===== src/rtl/fifo_frame_reader_if.sv =====
// ============================================================================
//  Module      : fifo_frame_reader_if
//  Description : Bundle between fifo_frame_reader and its FIFO/consumer.
//                master = the frame reader, slave = the FIFO + consumer side.
//  Signals     : fifo_window/fifo_level (FIFO peek), fifo_r_en/fifo_r_count
//                (pop), frame_valid/frame_ready/frame_len/frame_payload
//                (payload handshake), err_pulse, drop_count (status).
//  Revision    : 1.0 - initial release
// ============================================================================
`default_nettype none

interface fifo_frame_reader_if #(
   parameter int OUTCUT      = 8,
   parameter int MAX_PAYLOAD = 5
);
   logic [OUTCUT*8-1:0]      fifo_window;
   logic [5:0]               fifo_level;
   logic                     fifo_r_en;
   logic [5:0]               fifo_r_count;
   logic                     frame_valid;
   logic                     frame_ready;
   logic [5:0]               frame_len;
   logic [MAX_PAYLOAD*8-1:0] frame_payload;
   logic                     err_pulse;
   logic [7:0]               drop_count;

   modport master (
      input  fifo_window, fifo_level, frame_ready,
      output fifo_r_en, fifo_r_count, frame_valid, frame_len,
             frame_payload, err_pulse, drop_count
   );

   modport slave (
      output fifo_window, fifo_level, frame_ready,
      input  fifo_r_en, fifo_r_count, frame_valid, frame_len,
             frame_payload, err_pulse, drop_count
   );
endinterface

`default_nettype wire


===== src/rtl/fifo_frame_reader.sv =====
// ============================================================================
//  Module      : fifo_frame_reader
//  Description : Read-side frame extractor for the multi-output byte FIFO.
//                Hunts for HEADER, validates LEN, waits for the whole frame
//                to be buffered, presents the payload on valid/ready and pops
//                the frame with one multi-byte read.
//  Ports       : clk, resetn (sync, active-low), enable (low = freeze),
//                bus (fifo_frame_reader_if.master): FIFO window/level in,
//                pop strobe/count out, payload handshake, err_pulse,
//                saturating drop_count.
//  Option      : FRAME_CHECKSUM_EN - adds a trailing XOR checksum byte.
//  Revision    : 1.0 - initial release
// ============================================================================
`default_nettype none

module fifo_frame_reader #(
   parameter int         OUTCUT      = 8,
   parameter int         MAX_PAYLOAD = 5,
   parameter logic [7:0] HEADER      = 8'hA5
) (
   input  wire logic             clk,
   input  wire logic             resetn,
   input  wire logic             enable,
   fifo_frame_reader_if.master   bus
);

`ifdef FRAME_CHECKSUM_EN
   localparam logic [6:0] C_OVERHEAD = 7'd3;
`else
   localparam logic [6:0] C_OVERHEAD = 7'd2;
`endif

   typedef enum logic [2:0] {
      S_HUNT    = 3'd0,
      S_LEN     = 3'd1,
      S_WAIT    = 3'd2,
      S_PRESENT = 3'd3,
      S_SETTLE  = 3'd4
   } state_t;

   state_t                   state_q, state_d;
   logic [5:0]               len_q, len_d;
   logic                     frame_valid_q, frame_valid_d;
   logic [5:0]               frame_len_q, frame_len_d;
   logic [MAX_PAYLOAD*8-1:0] payload_q, payload_d;
   logic                     r_en_q, r_en_d;
   logic [5:0]               r_count_q, r_count_d;
   logic                     err_q, err_d;
   logic [7:0]               drop_q, drop_d;

   logic [7:0]               win_b [OUTCUT];
   logic [6:0]               level7;
   logic [6:0]               frame_n;
   logic                     len_bad;
   logic [7:0]               drop_inc;
   logic [MAX_PAYLOAD*8-1:0] payload_next;
   logic                     chk_bad;
   logic                     unused_window;

   // Window bytes beyond the largest frame are never inspected.
   assign unused_window = ^bus.fifo_window;

   always_comb begin
      for (int k = 0; k < OUTCUT; k++) begin
         win_b[k] = bus.fifo_window[k*8 +: 8];
      end
   end

   assign level7   = {1'b0, bus.fifo_level};
   assign frame_n  = {1'b0, len_q} + C_OVERHEAD;
   assign len_bad  = (win_b[1] == 8'd0) || (win_b[1] > 8'(MAX_PAYLOAD));
   assign drop_inc = (drop_q == 8'hFF) ? drop_q : drop_q + 8'd1;

   // Payload bytes sit at window offset 2; bytes past LEN are zero-filled.
   always_comb begin
      payload_next = '0;
      for (int i = 0; i < MAX_PAYLOAD; i++) begin
         if (6'(i) < len_q) begin
            payload_next[i*8 +: 8] = win_b[i+2];
         end
      end
   end

`ifdef FRAME_CHECKSUM_EN
   logic [7:0] chk_calc;
   logic [7:0] chk_rx;

   // The checksum byte position moves with LEN, so select it by search.
   always_comb begin
      chk_calc = 8'd0;
      chk_rx   = 8'd0;
      for (int i = 0; i < MAX_PAYLOAD; i++) begin
         if (6'(i) < len_q) begin
            chk_calc = chk_calc ^ win_b[i+2];
         end
      end
      for (int j = 0; j < OUTCUT; j++) begin
         if (7'(j) == ({1'b0, len_q} + 7'd2)) begin
            chk_rx = win_b[j];
         end
      end
   end

   assign chk_bad = (chk_calc != chk_rx);
`else
   assign chk_bad = 1'b0;
`endif

   always_comb begin
      state_d       = state_q;
      len_d         = len_q;
      frame_valid_d = frame_valid_q;
      frame_len_d   = frame_len_q;
      payload_d     = payload_q;
      r_en_d        = 1'b0;
      r_count_d     = r_count_q;
      err_d         = 1'b0;
      drop_d        = drop_q;

      if (enable) begin
         unique case (state_q)
            S_HUNT: begin
               if (level7 >= 7'd1) begin
                  if (win_b[0] == HEADER) begin
                     state_d = S_LEN;
                  end else begin
                     r_en_d    = 1'b1;
                     r_count_d = 6'd1;
                     drop_d    = drop_inc;
                     state_d   = S_SETTLE;
                  end
               end
            end
            S_LEN: begin
               if (level7 >= 7'd2) begin
                  if (len_bad) begin
                     // Drop only the header so a HEADER byte inside the
                     // bad frame gets its own chance to start a frame.
                     r_en_d    = 1'b1;
                     r_count_d = 6'd1;
                     err_d     = 1'b1;
                     drop_d    = drop_inc;
                     state_d   = S_SETTLE;
                  end else begin
                     len_d   = win_b[1][5:0];
                     state_d = S_WAIT;
                  end
               end
            end
            S_WAIT: begin
               if (level7 >= frame_n) begin
                  if (chk_bad) begin
                     r_en_d    = 1'b1;
                     r_count_d = 6'd1;
                     err_d     = 1'b1;
                     drop_d    = drop_inc;
                     state_d   = S_SETTLE;
                  end else begin
                     frame_valid_d = 1'b1;
                     frame_len_d   = len_q;
                     payload_d     = payload_next;
                     state_d       = S_PRESENT;
                  end
               end
            end
            S_PRESENT: begin
               if (frame_valid_q && bus.frame_ready) begin
                  frame_valid_d = 1'b0;
                  r_en_d        = 1'b1;
                  r_count_d     = frame_n[5:0];
                  state_d       = S_SETTLE;
               end
            end
            S_SETTLE: begin
               // Lets the pop land before the window is looked at again.
               state_d = S_HUNT;
            end
            default: begin
               state_d = S_HUNT;
            end
         endcase
      end
   end

   always_ff @(posedge clk) begin
      if (!resetn) begin
         state_q       <= S_HUNT;
         len_q         <= 6'd0;
         frame_valid_q <= 1'b0;
         frame_len_q   <= 6'd0;
         payload_q     <= '0;
         r_en_q        <= 1'b0;
         r_count_q     <= 6'd0;
         err_q         <= 1'b0;
         drop_q        <= 8'd0;
      end else begin
         state_q       <= state_d;
         len_q         <= len_d;
         frame_valid_q <= frame_valid_d;
         frame_len_q   <= frame_len_d;
         payload_q     <= payload_d;
         r_en_q        <= r_en_d;
         r_count_q     <= r_count_d;
         err_q         <= err_d;
         drop_q        <= drop_d;
      end
   end

   assign bus.fifo_r_en     = r_en_q;
   assign bus.fifo_r_count  = r_count_q;
   assign bus.frame_valid   = frame_valid_q;
   assign bus.frame_len     = frame_len_q;
   assign bus.frame_payload = payload_q;
   assign bus.err_pulse     = err_q;
   assign bus.drop_count    = drop_q;

endmodule

`default_nettype wire


===== src/flat_wrapper.sv =====
// flat-port wrapper written by rule: the top's interface ports become plain ports
module fifo_frame_reader_flat 
#(
   parameter int         OUTCUT      = 8,
   parameter int         MAX_PAYLOAD = 5,
   parameter logic [7:0] HEADER      = 8'hA5
)
  (clk, resetn, enable, bus_fifo_window, bus_fifo_level, bus_frame_ready, bus_fifo_r_en, bus_fifo_r_count, bus_frame_valid, bus_frame_len, bus_frame_payload, bus_err_pulse, bus_drop_count);
  fifo_frame_reader_if #(.OUTCUT(OUTCUT), .MAX_PAYLOAD(MAX_PAYLOAD)) bus_i ();
  input  wire logic clk;
  input  wire logic resetn;
  input  wire logic enable;
  input wire logic [$bits(bus_i.fifo_window)-1:0] bus_fifo_window;
  input wire logic [$bits(bus_i.fifo_level)-1:0] bus_fifo_level;
  input wire logic [$bits(bus_i.frame_ready)-1:0] bus_frame_ready;
  output wire logic [$bits(bus_i.fifo_r_en)-1:0] bus_fifo_r_en;
  output wire logic [$bits(bus_i.fifo_r_count)-1:0] bus_fifo_r_count;
  output wire logic [$bits(bus_i.frame_valid)-1:0] bus_frame_valid;
  output wire logic [$bits(bus_i.frame_len)-1:0] bus_frame_len;
  output wire logic [$bits(bus_i.frame_payload)-1:0] bus_frame_payload;
  output wire logic [$bits(bus_i.err_pulse)-1:0] bus_err_pulse;
  output wire logic [$bits(bus_i.drop_count)-1:0] bus_drop_count;
  assign bus_i.fifo_window = bus_fifo_window;
  assign bus_i.fifo_level = bus_fifo_level;
  assign bus_i.frame_ready = bus_frame_ready;
  assign bus_fifo_r_en = bus_i.fifo_r_en;
  assign bus_fifo_r_count = bus_i.fifo_r_count;
  assign bus_frame_valid = bus_i.frame_valid;
  assign bus_frame_len = bus_i.frame_len;
  assign bus_frame_payload = bus_i.frame_payload;
  assign bus_err_pulse = bus_i.err_pulse;
  assign bus_drop_count = bus_i.drop_count;
  fifo_frame_reader #(.OUTCUT(OUTCUT), .MAX_PAYLOAD(MAX_PAYLOAD), .HEADER(HEADER)) u_core (.clk(clk), .resetn(resetn), .enable(enable), .bus(bus_i));
endmodule

===== config.mk =====
export PLATFORM = ihp-sg13g2
export DESIGN_NAME = fifo_frame_reader_flat
export DESIGN_NICKNAME = d
export VERILOG_FILES = /design/src/rtl/fifo_frame_reader_if.sv /design/src/rtl/fifo_frame_reader.sv /design/src/flat_wrapper.sv
export SDC_FILE = /design/constraint.sdc
export NUM_CORES = 1
export LEC_CHECK = 0
export ABC_AREA = 1
export BUFFER_PORTS_ARGS = -buffer_cell sg13g2_buf_2
export CAP_MARGIN = 0
export CORE_MARGIN = 20
export CORE_UTILIZATION = 57
export CTS_BUF_LIST = sg13g2_buf_2
export DETAILED_ROUTE_END_ITERATION = 6
export GPL_ROUTABILITY_DRIVEN = 1
export HOLD_SLACK_MARGIN = 0.06
export PLACE_DENSITY = 0.87
export SLEW_MARGIN = 10
export SYNTH_ARGS = -nofsm -noshare
export SYNTH_HDL_FRONTEND = slang
export SYNTH_SLANG_ARGS = --single-unit

===== constraint.sdc =====
create_clock -name clk -period 3.85 [get_ports clk]
set_input_delay 0.1925 -clock clk [delete_from_list [all_inputs] [get_ports clk]]
set_output_delay 0.1925 -clock clk [all_outputs]
set_load 0.02 [all_outputs]

# ---- Word level (Yosys, flattened, before mapping)
# Cells that the tools add are included.
dict set report word_totals {
  register_bits 72
  latchBits 0
  mem_bits_rw 0
  romBits 0
  out_inout_bits 63
  word_cells 80
  n_memories 0
}
dict set report classes {
  n_addsub 2
  multipliers 0
  div_mod_pow 0
  order_cmp 9
  n_eq_ne 11
  n_shift 0
  n_mux 33
  n_bitwise 1
  n_reduce_logical 15
}
# operator n
set op_table {}
lappend op_table {{$mux W8} 10}
lappend op_table {{$mux W6} 5}
lappend op_table {{$mux W3} 6}
lappend op_table {{$pmux W6 S3} 1}
lappend op_table {{$eq A8 B8 Y1 const B} 2}
lappend op_table {{$pmux W8 S2} 1}
lappend op_table {{$lt A1 B6 Y1 const A} 2}
lappend op_table {{$lt A2 B6 Y1 const A} 2}
lappend op_table {{$pmux W3 S4} 1}
lappend op_table {{$ne A2 B1 Y1 const B} 5}
lappend op_table {{$add A8 B1 Y8 const B} 1}
lappend op_table {{$gt A8 B3 Y1 const B} 1}
lappend op_table {{$logic_not A8 Y1} 1}
lappend op_table {{$reduce_and A4 Y1} 2}
lappend op_table {{$add A6 B2 Y7 const B} 1}
lappend op_table {{$ge A6 B7 Y1} 1}
lappend op_table {{$mux W1} 7}
lappend op_table {{$reduce_and A7 Y1} 1}
lappend op_table {{$eq A3 B2 Y1 const B} 2}
lappend op_table {{$ge A6 B1 Y1 const B} 1}
lappend op_table {{$ge A6 B2 Y1 const B} 1}
lappend op_table {{$lt A3 B6 Y1 const A} 1}
lappend op_table {{$reduce_and A3 Y1} 2}
lappend op_table {{$reduce_and A6 Y1} 1}
lappend op_table {{12 further kinds} 13}

# ---- Logic depth before layout (Yosys ltp)
# Gate-level depths: netlist (run 1).
dict set report logic_depth {
  ltp_word 5
  mapped_depth 15
}

# ---- Least setup slack after synthesis (run 1)
# OpenSTA, ideal clock, no wires.
dict set report synth_timing {
  path_kind {register -> register}
  from {register u_core.len_q[1]}
  to {register u_core.payload_q[35], in the netlist u_core.bus.frame_payload[35]}
  setup_time_ps 128
  t_arrival_ps 1108
  t_required_ps 3722
  path_slack_ps 2614
  path_stages_with_launch 15
  n_path_buf 2
  period_less_slack_ps 1236
  path_cell_list {dfrbpq_1 > buf_8 > nand2_2 > nor2_2 > nand2_2 > xnor2_1 > nor2_1 > nor2_1 > nand2_1 > nand2_1 > nand2_2 > inv_4 > buf_8 > nor2_1 > nor3_2}
}
dict set report synth_via {
  elab_chain_cells 3
  word_cells_on_any_way 5
}
# element line
set synth_lines {}
lappend synth_lines {{start: declaration} fifo_frame_reader.sv:42} ;# logic [5:0] len_q, len_d;
lappend synth_lines {{start signal: assignment} fifo_frame_reader.sv:198} ;# len_q <= len_d;
lappend synth_lines {{$add A6 B2 Y7} fifo_frame_reader.sv:70} ;# assign frame_n = {1'b0, len_q} + C_OVERHEAD;
lappend synth_lines {{$ge A6 B7 Y1} fifo_frame_reader.sv:151} ;# if (level7 >= frame_n) begin
lappend synth_lines {{$reduce_and A3 Y1 (no line)} n/a}
lappend synth_lines {{end signal: assignment} fifo_frame_reader.sv:201} ;# payload_q <= payload_d;
lappend synth_lines {{end: declaration} fifo_frame_reader.sv:45} ;# logic [MAX_PAYLOAD*8-1:0] payload_q, payload_d;
# Parallel ways exist; a longest one is shown, timed or not.
# A chain may end at the register's enable or synchronous reset.

# ---- Final worst setup path (run 1)
dict set report layout_timing {
  from {register u_core.len_q[1]}
  to {register u_core.payload_q[31], in the netlist u_core.bus.frame_payload[31]}
}
# Same word-level chain as after synthesis.

==> run summary, run 1 <==
outcome: finished, violations left
failing checks: max-fanout violations
RSZ-0062 raised after global routing: false
TNS Setup: 0 ns
Clock transition at path regs: 0.06 ns
number of fillers in the final layout: 472
gr usage total: 0.0941
Final Setup Violations: 0
post-DR wirelength/cell: 25.3 µm
# diodes: 0
Yosys cell types: 27
CTS Hold Buffers Added: 10
Vias: 3820
Synth Flop Type: dfrbpq_1
Core ar.: 0.0115 mm²
max-fanout violation count: 1
DRT iter0 DRCs: 281
reg-to-reg slack, setup: 1.84 ns
Hold Path Class: primary input to flip-flop
Crit path top cell by count: buf_1
Post-DRT Antenna Nets: 0
hold endpoint: u_core.bus.frame_payload[9]
Port Buffers: 128
CTS buffer count: 17
Crit. End Element: flip-flop
Final nets: 751
f_max: 497 MHz
final hold violation count: 0
# rows: 28
Worst Hold Path Cells: 3
Final HPWL DP: 12400 µm
first-pass GRT wire length: 23300 µm
post-CTS resize count: 0
slowest CP cell: dfrbpq_1
Die ar.: 0.0222 mm²
die height: 149 µm
count leader, synth: dfrbpq_1
Netlist Area Pre-Place: 0.00678 mm²
Post-Place Cells: 618
largest net degree at the start of global routing: 17
initial antenna violation count: 0
Worst setup SP type: flip-flop
FF-to-FF path depth: 15
register area share after synthesis: 0.520
Setup Fix Bufs, Post-CTS: 0
Required @ worst endpoint: 4.04 ns
critical path class: flip-flop to flip-flop
minimum clock period: 2.01 ns
post-synth top area share: 0.520
Synth Warn #: 1
Avg Cell Area, Syn: 16.6 µm²
top post-synthesis cells by area: dfrbpq_1, nor3_2, a21oi_1
CP cell instances: buf_1 -> xnor2_1 -> inv_1 -> nand2b_1 -> nand3_1 -> nand2_1 -> nand2_1 -> nand2_1 -> nand2_2 -> inv_4 -> buf_1 -> buf_1 -> buf_1 -> nor2_2 -> nor3_2
Sink Count: 72
Slew @ Worst Pin: 0.273 ns
post-route DRC violation count: 0
Worst Skew: 0.0185 ns
HP Start: bus_fifo_window[25]
Max-slew headroom: 0.891
Skew-Pair Late Insertion Delay: 0.34 ns
IO Count: 137
most frequent cells after synthesis: dfrbpq_1, a21oi_1, nor2_1
Mapped Cells: 409
Area Overhead vs Synth: 36.8%
period utilization: 0.523
FF-to-FF End: u_core.bus.frame_payload[31]
gr ovfl total: 0
CTS tree: built
post-synth top area cell: dfrbpq_1
Synth Register Bits: 72
drt first pass iters: 5
critical path arrival: 2.20 ns
Lkg Pwr: 199 nW
non-filler cells, final: 683
Crit Reg-Reg Startpoint: u_core.len_q[1]
# Max-Cap Violations: 0
Starting Density: 0.591
DR vias/cell: 5.59
Final Max Tran Viols: 0
clk root buf: buf_2
CTS HTree Levels: 4
hold_ws: 0.0735 ns
Max VDD drop: 2670 µV
Die W: 149 µm
Worst path max stage delay: 0.25 ns
clock tree buffer depth: 2
num tapcells: 0
Pwr Density: 163 mW/mm²
vias in the first global route: 3501
CP max FO: 8
GP Congestion: 0.554
ratio of cells with drive above 1 in the final layout: 0.309
final wirelength: 17300 µm
[logic make-up after synthesis]
family / count (synthesis) / synth area share
buffers and inverters: 52 / 0.0639
and+or+nand+nor: 194 / 0.289
DFF: 72 / 0.520
xor gates and xnor gates: 4 / 0.00856
AOI/OAI and AO/OA: 86 / 0.117
other: 1 / 0.00107
[metrics by stage]
step / setup WS [ns] / util / power [W] / area, µm²
after global placement: 1.99 / 0.734 / 0.00122 / 8430
after floorplan: 2.61 / - / 0.00117 / 7300
after global routing: 1.65 / 0.808 / 0.00156 / 9280
after detailed placement: 1.92 / 0.734 / 0.00123 / 8430
after CTS: 1.87 / 0.765 / 0.00148 / 8790
final: 1.84 / 0.808 / 0.00151 / 9280
[placed cells by master (no fill, tap or decap), types with 5 or more instances in the layout]
cell	n
nor2b_1	7
inv_1	37
nor3_2	40
nand3_1	9
a21oi_1	65
buf_2	145
nor2_1	61
o21ai_1	18
dfrbpq_1	72
buf_1	28
dlygate4sd3_1	40
nand2_2	5
nor3_1	18
nand2_1	29
tiehi	72
nor2_2	13
[flip-flops by register name, indices dropped and copies added, names as in the netlist]
signal                    count
u_core.state_q                3
u_core.bus.drop_count         8
u_core.bus.frame_valid        1
u_core.bus.fifo_r_count       6
u_core.bus.fifo_r_en          1
u_core.bus.err_pulse          1
u_core.bus.frame_len          6
u_core.len_q                  6
u_core.bus.frame_payload     40
[power by group]
part           total, W  internal [W]  switching (W)
logic          0.000187     0.0000826       0.000104
clock network  0.000269     0.0000922       0.000177
registers       0.00106       0.00104      0.0000126
[routing by layer]
metal   track usage  wire (µm)  share of wire
Metal5            0          0              0
Metal4      0.00232        926          0.054
Metal3        0.132       6560           0.38
Metal2        0.258       9760           0.57
[area by class of cell]
| cell class | count | area [µm²] | share of cell area |
|---|---|---|---|
| clock buffer | 17 | 154 | 0.0166 |
| clock inverter | 8 | 43.5 | 0.00469 |
| inverter | 34 | 198 | 0.0213 |
| multi-input combinational | 284 | 2810 | 0.303 |
| sequential | 72 | 3530 | 0.380 |
| tie | 72 | 523 | 0.0563 |
| timing repair buffer | 196 | 2020 | 0.217 |
[worst max-delay path by stage]
stage	endpoint	slack, ns	startpoint
2_1_floorplan	u_core.bus.frame_payload[35]	2.61	u_core.len_q[1]
3_3_place_gp	u_core.bus.frame_payload[31]	1.99	u_core.len_q[1]
3_5_place_dp	u_core.bus.frame_payload[31]	1.92	u_core.len_q[2]
4_1_cts	u_core.bus.frame_payload[31]	1.87	u_core.len_q[1]
5_1_grt	u_core.bus.frame_payload[28]	1.65	u_core.len_q[1]
6_report	u_core.bus.frame_payload[31]	1.84	u_core.len_q[1]
[critical path, delay by kind of cell (launching register included)]
family	cells	cell delay (ns)
AND/OR/NAND/NOR	8	0.57
flip-flops	1	0.25
XOR/XNOR	1	0.13
buffers and inverters	6	0.92
Note: power is estimated with default switching activity, not from simulation.
==> run 2, diff against run 1 <==
- ABC_AREA: 1 -> 0
- CORE_UTILIZATION: 57 -> 49
- PLACE_DENSITY: 0.87 -> 0.78
- clock period: 3.85 -> 1.7 ns (I/O delays scaled with it)
==> run 2 against run 1 <==
Effect of this change: die area is 19% higher; the flow still finishes with violations (max-fanout violations); sequential share of layout area fell by 2.0 points; critical path depth down 6; critical path type unchanged; fmax increased by 26%; global-route usage is 0.69 points lower; largest cell class unchanged; clock power is 120% higher.
==> run summary, run 2 <==
num tapcells: 0
post-synth top area share: 0.479
Core ar.: 0.0143 mm²
Synth Warn #: 1
# diodes: 0
Final Setup Violations: 0
gr ovfl total: 0
Largest register FFs: 40
Die ar.: 0.0264 mm²
die height: 163 µm
top post-synthesis cells by area: dfrbpq_1, and2_1, mux2_1
Area Overhead vs Synth: 33.1%
Yosys cell types: 32
Crit. End Element: flip-flop
Pwr Density: 317 mW/mm²
Final HPWL DP: 12200 µm
gr usage total: 0.0872
final hold violation count: 0
# rows: 31
post-synth top area cell: dfrbpq_1
post-route DRC violation count: 0
Vias: 3667
Final Max Tran Viols: 0
minimum clock period: 1.60 ns
most frequent cells in the layout: buf_2, and2_1, dfrbpq_1, tiehi, dlygate4sd3_1
outcome: finished, violations left
Port Buffers: 128
DR vias/cell: 5.24
Synth Flop Type: dfrbpq_1
DRT iter0 DRCs: 138
Required @ worst endpoint: 1.90 ns
DP Worst Slack: 0.00638 ns
most common cell after layout, fill and taps aside: buf_2
Avg Cell Area, Syn: 17.5 µm²
Skew-Pair Late Insertion Delay: 0.32 ns
count leader, synth: and2_1
Hold Path Class: primary input to flip-flop
vias in the first global route: 3874
critical path arrival: 1.80 ns
CTS HTree Levels: 4
Power Total: 0.00310 W
period utilization: 0.941
number of fillers in the final layout: 706
Slew @ Worst Pin: 0.382 ns
ratio of cells with drive above 1 in the final layout: 0.226
Die W: 163 µm
RSZ-0062 raised after global routing: false
GP Congestion: 0.553
CP max FO: 8
Worst Skew: 0.0119 ns
Max-slew headroom: 0.848
critical path class: flip-flop to flip-flop
drt first pass iters: 4
first-pass GRT wire length: 25900 µm
TNS Setup: 0 ns
Lkg Pwr: 341 nW
Starting Density: 0.515
setup ws final: 0.0999 ns
register area share after synthesis: 0.479
# Max-Cap Violations: 0
IO Count: 137
CTS buffer count: 17
failing checks: max-fanout violations
placed instance area: 0.00879 mm²
max-fanout violation count: 1
clk root buf: buf_2
initial antenna violation count: 0
largest net degree at the start of global routing: 17
Synth Register Bits: 72
Finished Cell Area: 0.00980 mm²
clock tree buffer depth: 2
CTS tree: built
Clock transition at path regs: 0.07 ns
post-DR wirelength/cell: 24.3 µm
Worst setup SP type: flip-flop
Netlist Area Pre-Place: 0.00736 mm²
most frequent cells after synthesis: and2_1, dfrbpq_1, mux2_1
Final nets: 768
f_max: 625 MHz
Sink Count: 72
Max VDD drop: 6670 µV
Mapped Cells: 421
Post-DRT Antenna Nets: 0
final wirelength: 17000 µm
==> run 2: changes by cell type after synthesis, sizes merged, moves of 12 or more <==
cell    change
nand2      -12
nor3       -49
a21oi      -47
inv        -23
nor2       -55
nand2b     +15
mux2       +40
and2       +81
buf        +13
==> run 2: layout make-up <==
| class | count | area (µm²) | share of cell area |
|---|---|---|---|
| Inverter | 11 | 59.9 | 0.00611 |
| Timing Repair Buffer | 214 | 2250 | 0.229 |
| Multi-Input combinational cell | 306 | 3240 | 0.331 |
| Tie cell | 72 | 523 | 0.0533 |
| Clock buffer | 17 | 154 | 0.0157 |
| Clock inverter | 8 | 43.5 | 0.00445 |
| Sequential cell | 72 | 3530 | 0.360 |
==> run 2: cells by family (layout without fill, tap and decap cells) <==
| group | Yosys count | after routing | synth area share |
|---|---|---|---|
| other | 1 | 72 | 0.000986 |
| multiplexers | 40 | 40 | 0.0986 |
| AND/OR/NAND/NOR | 203 | 203 | 0.255 |
| flip-flops | 72 | 72 | 0.479 |
| AO/OA/AOI/OAI | 55 | 55 | 0.0710 |
| XOR/XNOR | 8 | 8 | 0.0158 |
| buffers and inverters | 42 | 250 | 0.0789 |
==> run 2: final timing paths <==
| kind | startpoint | to | slack (ns) | cells past startpoint |
|---|---|---|---|---|
| hold / removal | bus_fifo_window[1] | u_core.state_q[0] | 0.12 | 5 |
| setup reg to reg | u_core.len_q[1] | u_core.bus.frame_payload[18] | 0.1 | 9 |
| hold reg to reg | u_core.bus.fifo_r_count[4] | u_core.bus.fifo_r_count[4] | 0.30 | 2 |
| setup / recovery | u_core.len_q[1] | u_core.bus.frame_payload[18] | 0.1 | 9 |
==> run 2: layer usage <==
| layer | track usage | vias up | routed length [µm] |
|---|---|---|---|
| Metal5 | 0 | - | 0 |
| Metal4 | 0.00139 | 0 | 354 |
| Metal3 | 0.131 | 67 | 7290 |
| Metal1 | - | 1947 | - |
| Metal2 | 0.228 | 1653 | 9360 |
==> run 2: stage by stage <==
stage	cells	hold WS, ns	utilization
2_1_floorplan	492	0.195	-
3_3_place_gp	624	0.269	0.616
3_5_place_dp	624	0.280	0.616
4_1_cts	695	0.0989	0.682
5_1_grt	700	0.0947	0.686
6_report	700	0.120	0.686
==> run 2: worst max-delay path, cell delays in order, from the launching register on <==
cell      delay (ns)
dfrbpq_1        0.24
buf_2           0.13
and3_1          0.16
nor2b_1         0.13
o21ai_1         0.11
o21ai_1         0.13
or2_1           0.11
buf_4           0.12
buf_2           0.15
mux2_1          0.19
==> run 2: power breakdown <==
group	switching [W]	internal (W)
registers	0.00000566	0.00228
logic	0.000101	0.000119
clock network	0.000386	0.000209
total	0.000492	0.00261
==> run 2: what timing repair did <==
| action | CTS | global route |
|---|---|---|
| setup endpoints to repair | 8 | 35 |
| hold endpoints to repair | 50 | 0 |
| hold buffers | 46 | 0 |
| setup buffers | 0 | 5 |
| gates resized for setup | 1 | 6 |
| gates cloned | 0 | 0 |
| pin swaps | 1 | 2 |
==> run 3, diff against run 2 <==
- ABC_AREA: 0 -> 1
- CORE_UTILIZATION: 49 -> 48
==> run 3 against run 2 <==
Effect of this change: the run still ends with max-fanout violations unresolved; setup slack improved by 0.036 ns; non-clock buffer count shrank 6; flip-flop and latch count stayed put; utilization is 1.7 points higher; die area fell by 4.5%; worst hold slack improved by 0.011 ns; cell count shrank 0.71%; sequential share of layout area up 1.4 points.
==> run summary, run 3 (synthesis gave the netlist of run 1 again) <==
most frequent cells in the layout: buf_2, tiehi, dfrbpq_1
footprint of the multi-input gates: 0.00281 mm²
final hold violation count: 0
vias in the first global route: 3878
Lkg Pwr: 305 nW
Final Max Tran Viols: 0
gr usage total: 0.0890
Port Buffers: 128
outcome: finished, violations left
Post-Place Cells: 624
Final HPWL DP: 12500 µm
Starting Density: 0.504
Vias: 3677
first-pass GRT wire length: 25700 µm
Slew @ Worst Pin: 0.279 ns
clk root buf: buf_2
Required @ worst endpoint: 1.89 ns
critical path class: flip-flop to flip-flop
Worst setup SP type: flip-flop
Final nets: 763
post-route DRC violation count: 0
Die W: 159 µm
Post-DRT Antenna Nets: 0
clock tree buffer depth: 2
failing checks: max-fanout violations
max-fanout violation count: 1
drt first pass iters: 4
number of fillers in the final layout: 665
reg-to-reg slack, setup: 0.14 ns
CP max FO: 8
Largest register FFs: 40
GP Congestion: 0.586
period utilization: 0.920
DRT iter0 DRCs: 199
IO Count: 137
gr ovfl total: 0
Max-slew headroom: 0.889
Sink Count: 72
Finished Cell Area: 0.00944 mm²
non-filler cells, final: 695
critical path arrival: 1.75 ns
Worst path max stage delay: 0.27 ns
final wirelength: 16600 µm
die height: 159 µm
Crit path top cell by count: nand2_1
Worst Skew: 0.0152 ns
Skew-Pair Late Insertion Delay: 0.33 ns
CTS buffer count: 17
Die ar.: 0.0252 mm²
Clock transition at path regs: 0.06 ns
# diodes: 0
ratio of cells with drive above 1 in the final layout: 0.318
TNS Setup: 0 ns
Pwr Density: 362 mW/mm²
initial antenna violation count: 0
CTS tree: built
most common cell after layout, fill and taps aside: buf_2
CTS HTree Levels: 4
largest net degree at the start of global routing: 17
minimum clock period: 1.56 ns
f_max: 639 MHz
Register Area: 0.00353 mm²
num tapcells: 0
RSZ-0062 raised after global routing: false
CP cell instances: nand2_2 -> xnor2_1 -> nor2_1 -> a21oi_1 -> nand2_1 -> nand2_1 -> nand2_1 -> nand2_2 -> buf_2 -> buf_2 -> a21oi_1 -> nor3_2
DR vias/cell: 5.29
Crit. End Element: flip-flop
post-DR wirelength/cell: 23.8 µm
slowest CP cell: dfrbpq_1
# Max-Cap Violations: 0
# rows: 30
Max VDD drop: 4280 µV
placed instance area: 0.00849 mm²
Final Setup Violations: 0
Hold Path Class: primary input to flip-flop
Area Overhead vs Synth: 39.2%
Core ar.: 0.0134 mm²
==> run 3: changes by cell type in the layout (fill, tap and decap cells not counted), moves of 10 or more <==
cell / change
and2_1: -81
a21oi_1: +46
nor2_1: +43
mux2_1: -40
nor3_2: +39
inv_1: +18
nand2b_1: -15
nor2_2: +12
nor3_1: +10
==> run 3: where the power goes <==
group | switching [W] | total, W | internal, W
clock | 0.000387 | 0.000595 | 0.000209
sequential | 0.0000272 | 0.00239 | 0.00236
combinational | 0.000231 | 0.000428 | 0.000197
total | 0.000645 | 0.00341 | 0.00277
==> run 3: routing by layer <==
layer	GRT usage	routed length (µm)	vias up
Metal1	-	-	1916
Metal5	0	0	-
Metal4	0.000715	417	0
Metal2	0.242	9430	1685
Metal3	0.128	6710	76
==> run 3: worst paths after layout <==
| path | from | end | cells after the start |
|---|---|---|---|
| max | u_core.len_q[2] | u_core.bus.frame_payload[30] | 12 |
| min | bus_fifo_level[2] | u_core.len_q[5] | 4 |
| min reg2reg | u_core.bus.fifo_r_count[5] | u_core.bus.fifo_r_count[5] | 2 |
| max reg2reg | u_core.len_q[2] | u_core.bus.frame_payload[30] | 12 |
==> run 3: worst max-delay path: cells and delay by family (launching register included) <==
family	cells	cell delay [ns]
buffers and inverters	2	0.29
XOR/XNOR	1	0.15
flip-flops	1	0.27
AND/OR/NAND/NOR	7	0.54
AO/OA/AOI/OAI	2	0.18
==> run 3: metrics by stage <==
stage / hold slack, ns / utilization / total power (W) / setup slack [ns]
2_1_floorplan: 0.197 / - / 0.00264 / 0.464
3_3_place_gp: 0.271 / 0.632 / 0.00278 / 0.147
3_5_place_dp: 0.269 / 0.632 / 0.00279 / 0.0582
4_1_cts: 0.116 / 0.701 / 0.00343 / 0.0239
5_1_grt: 0.111 / 0.702 / 0.00354 / 0.0171
6_report: 0.131 / 0.702 / 0.00341 / 0.136
==> run 3: final cells by class <==
type,instances,share of cell area
inverter,34,0.0209
clock inverter,8,0.00461
multi-input combinational,284,0.298
timing repair buffer,208,0.231
sequential,72,0.374
clock buffer,17,0.0163
tie,72,0.0553
==> run 3: what timing repair did <==
| action | in CTS | in global routing |
|---|---|---|
| endpoints found under the setup margin | 0 | 39 |
| endpoints found under the hold margin | 48 | 0 |
| gates resized for setup | 0 | 5 |
| hold buffers | 45 | 0 |
| setup buffers | 0 | 1 |
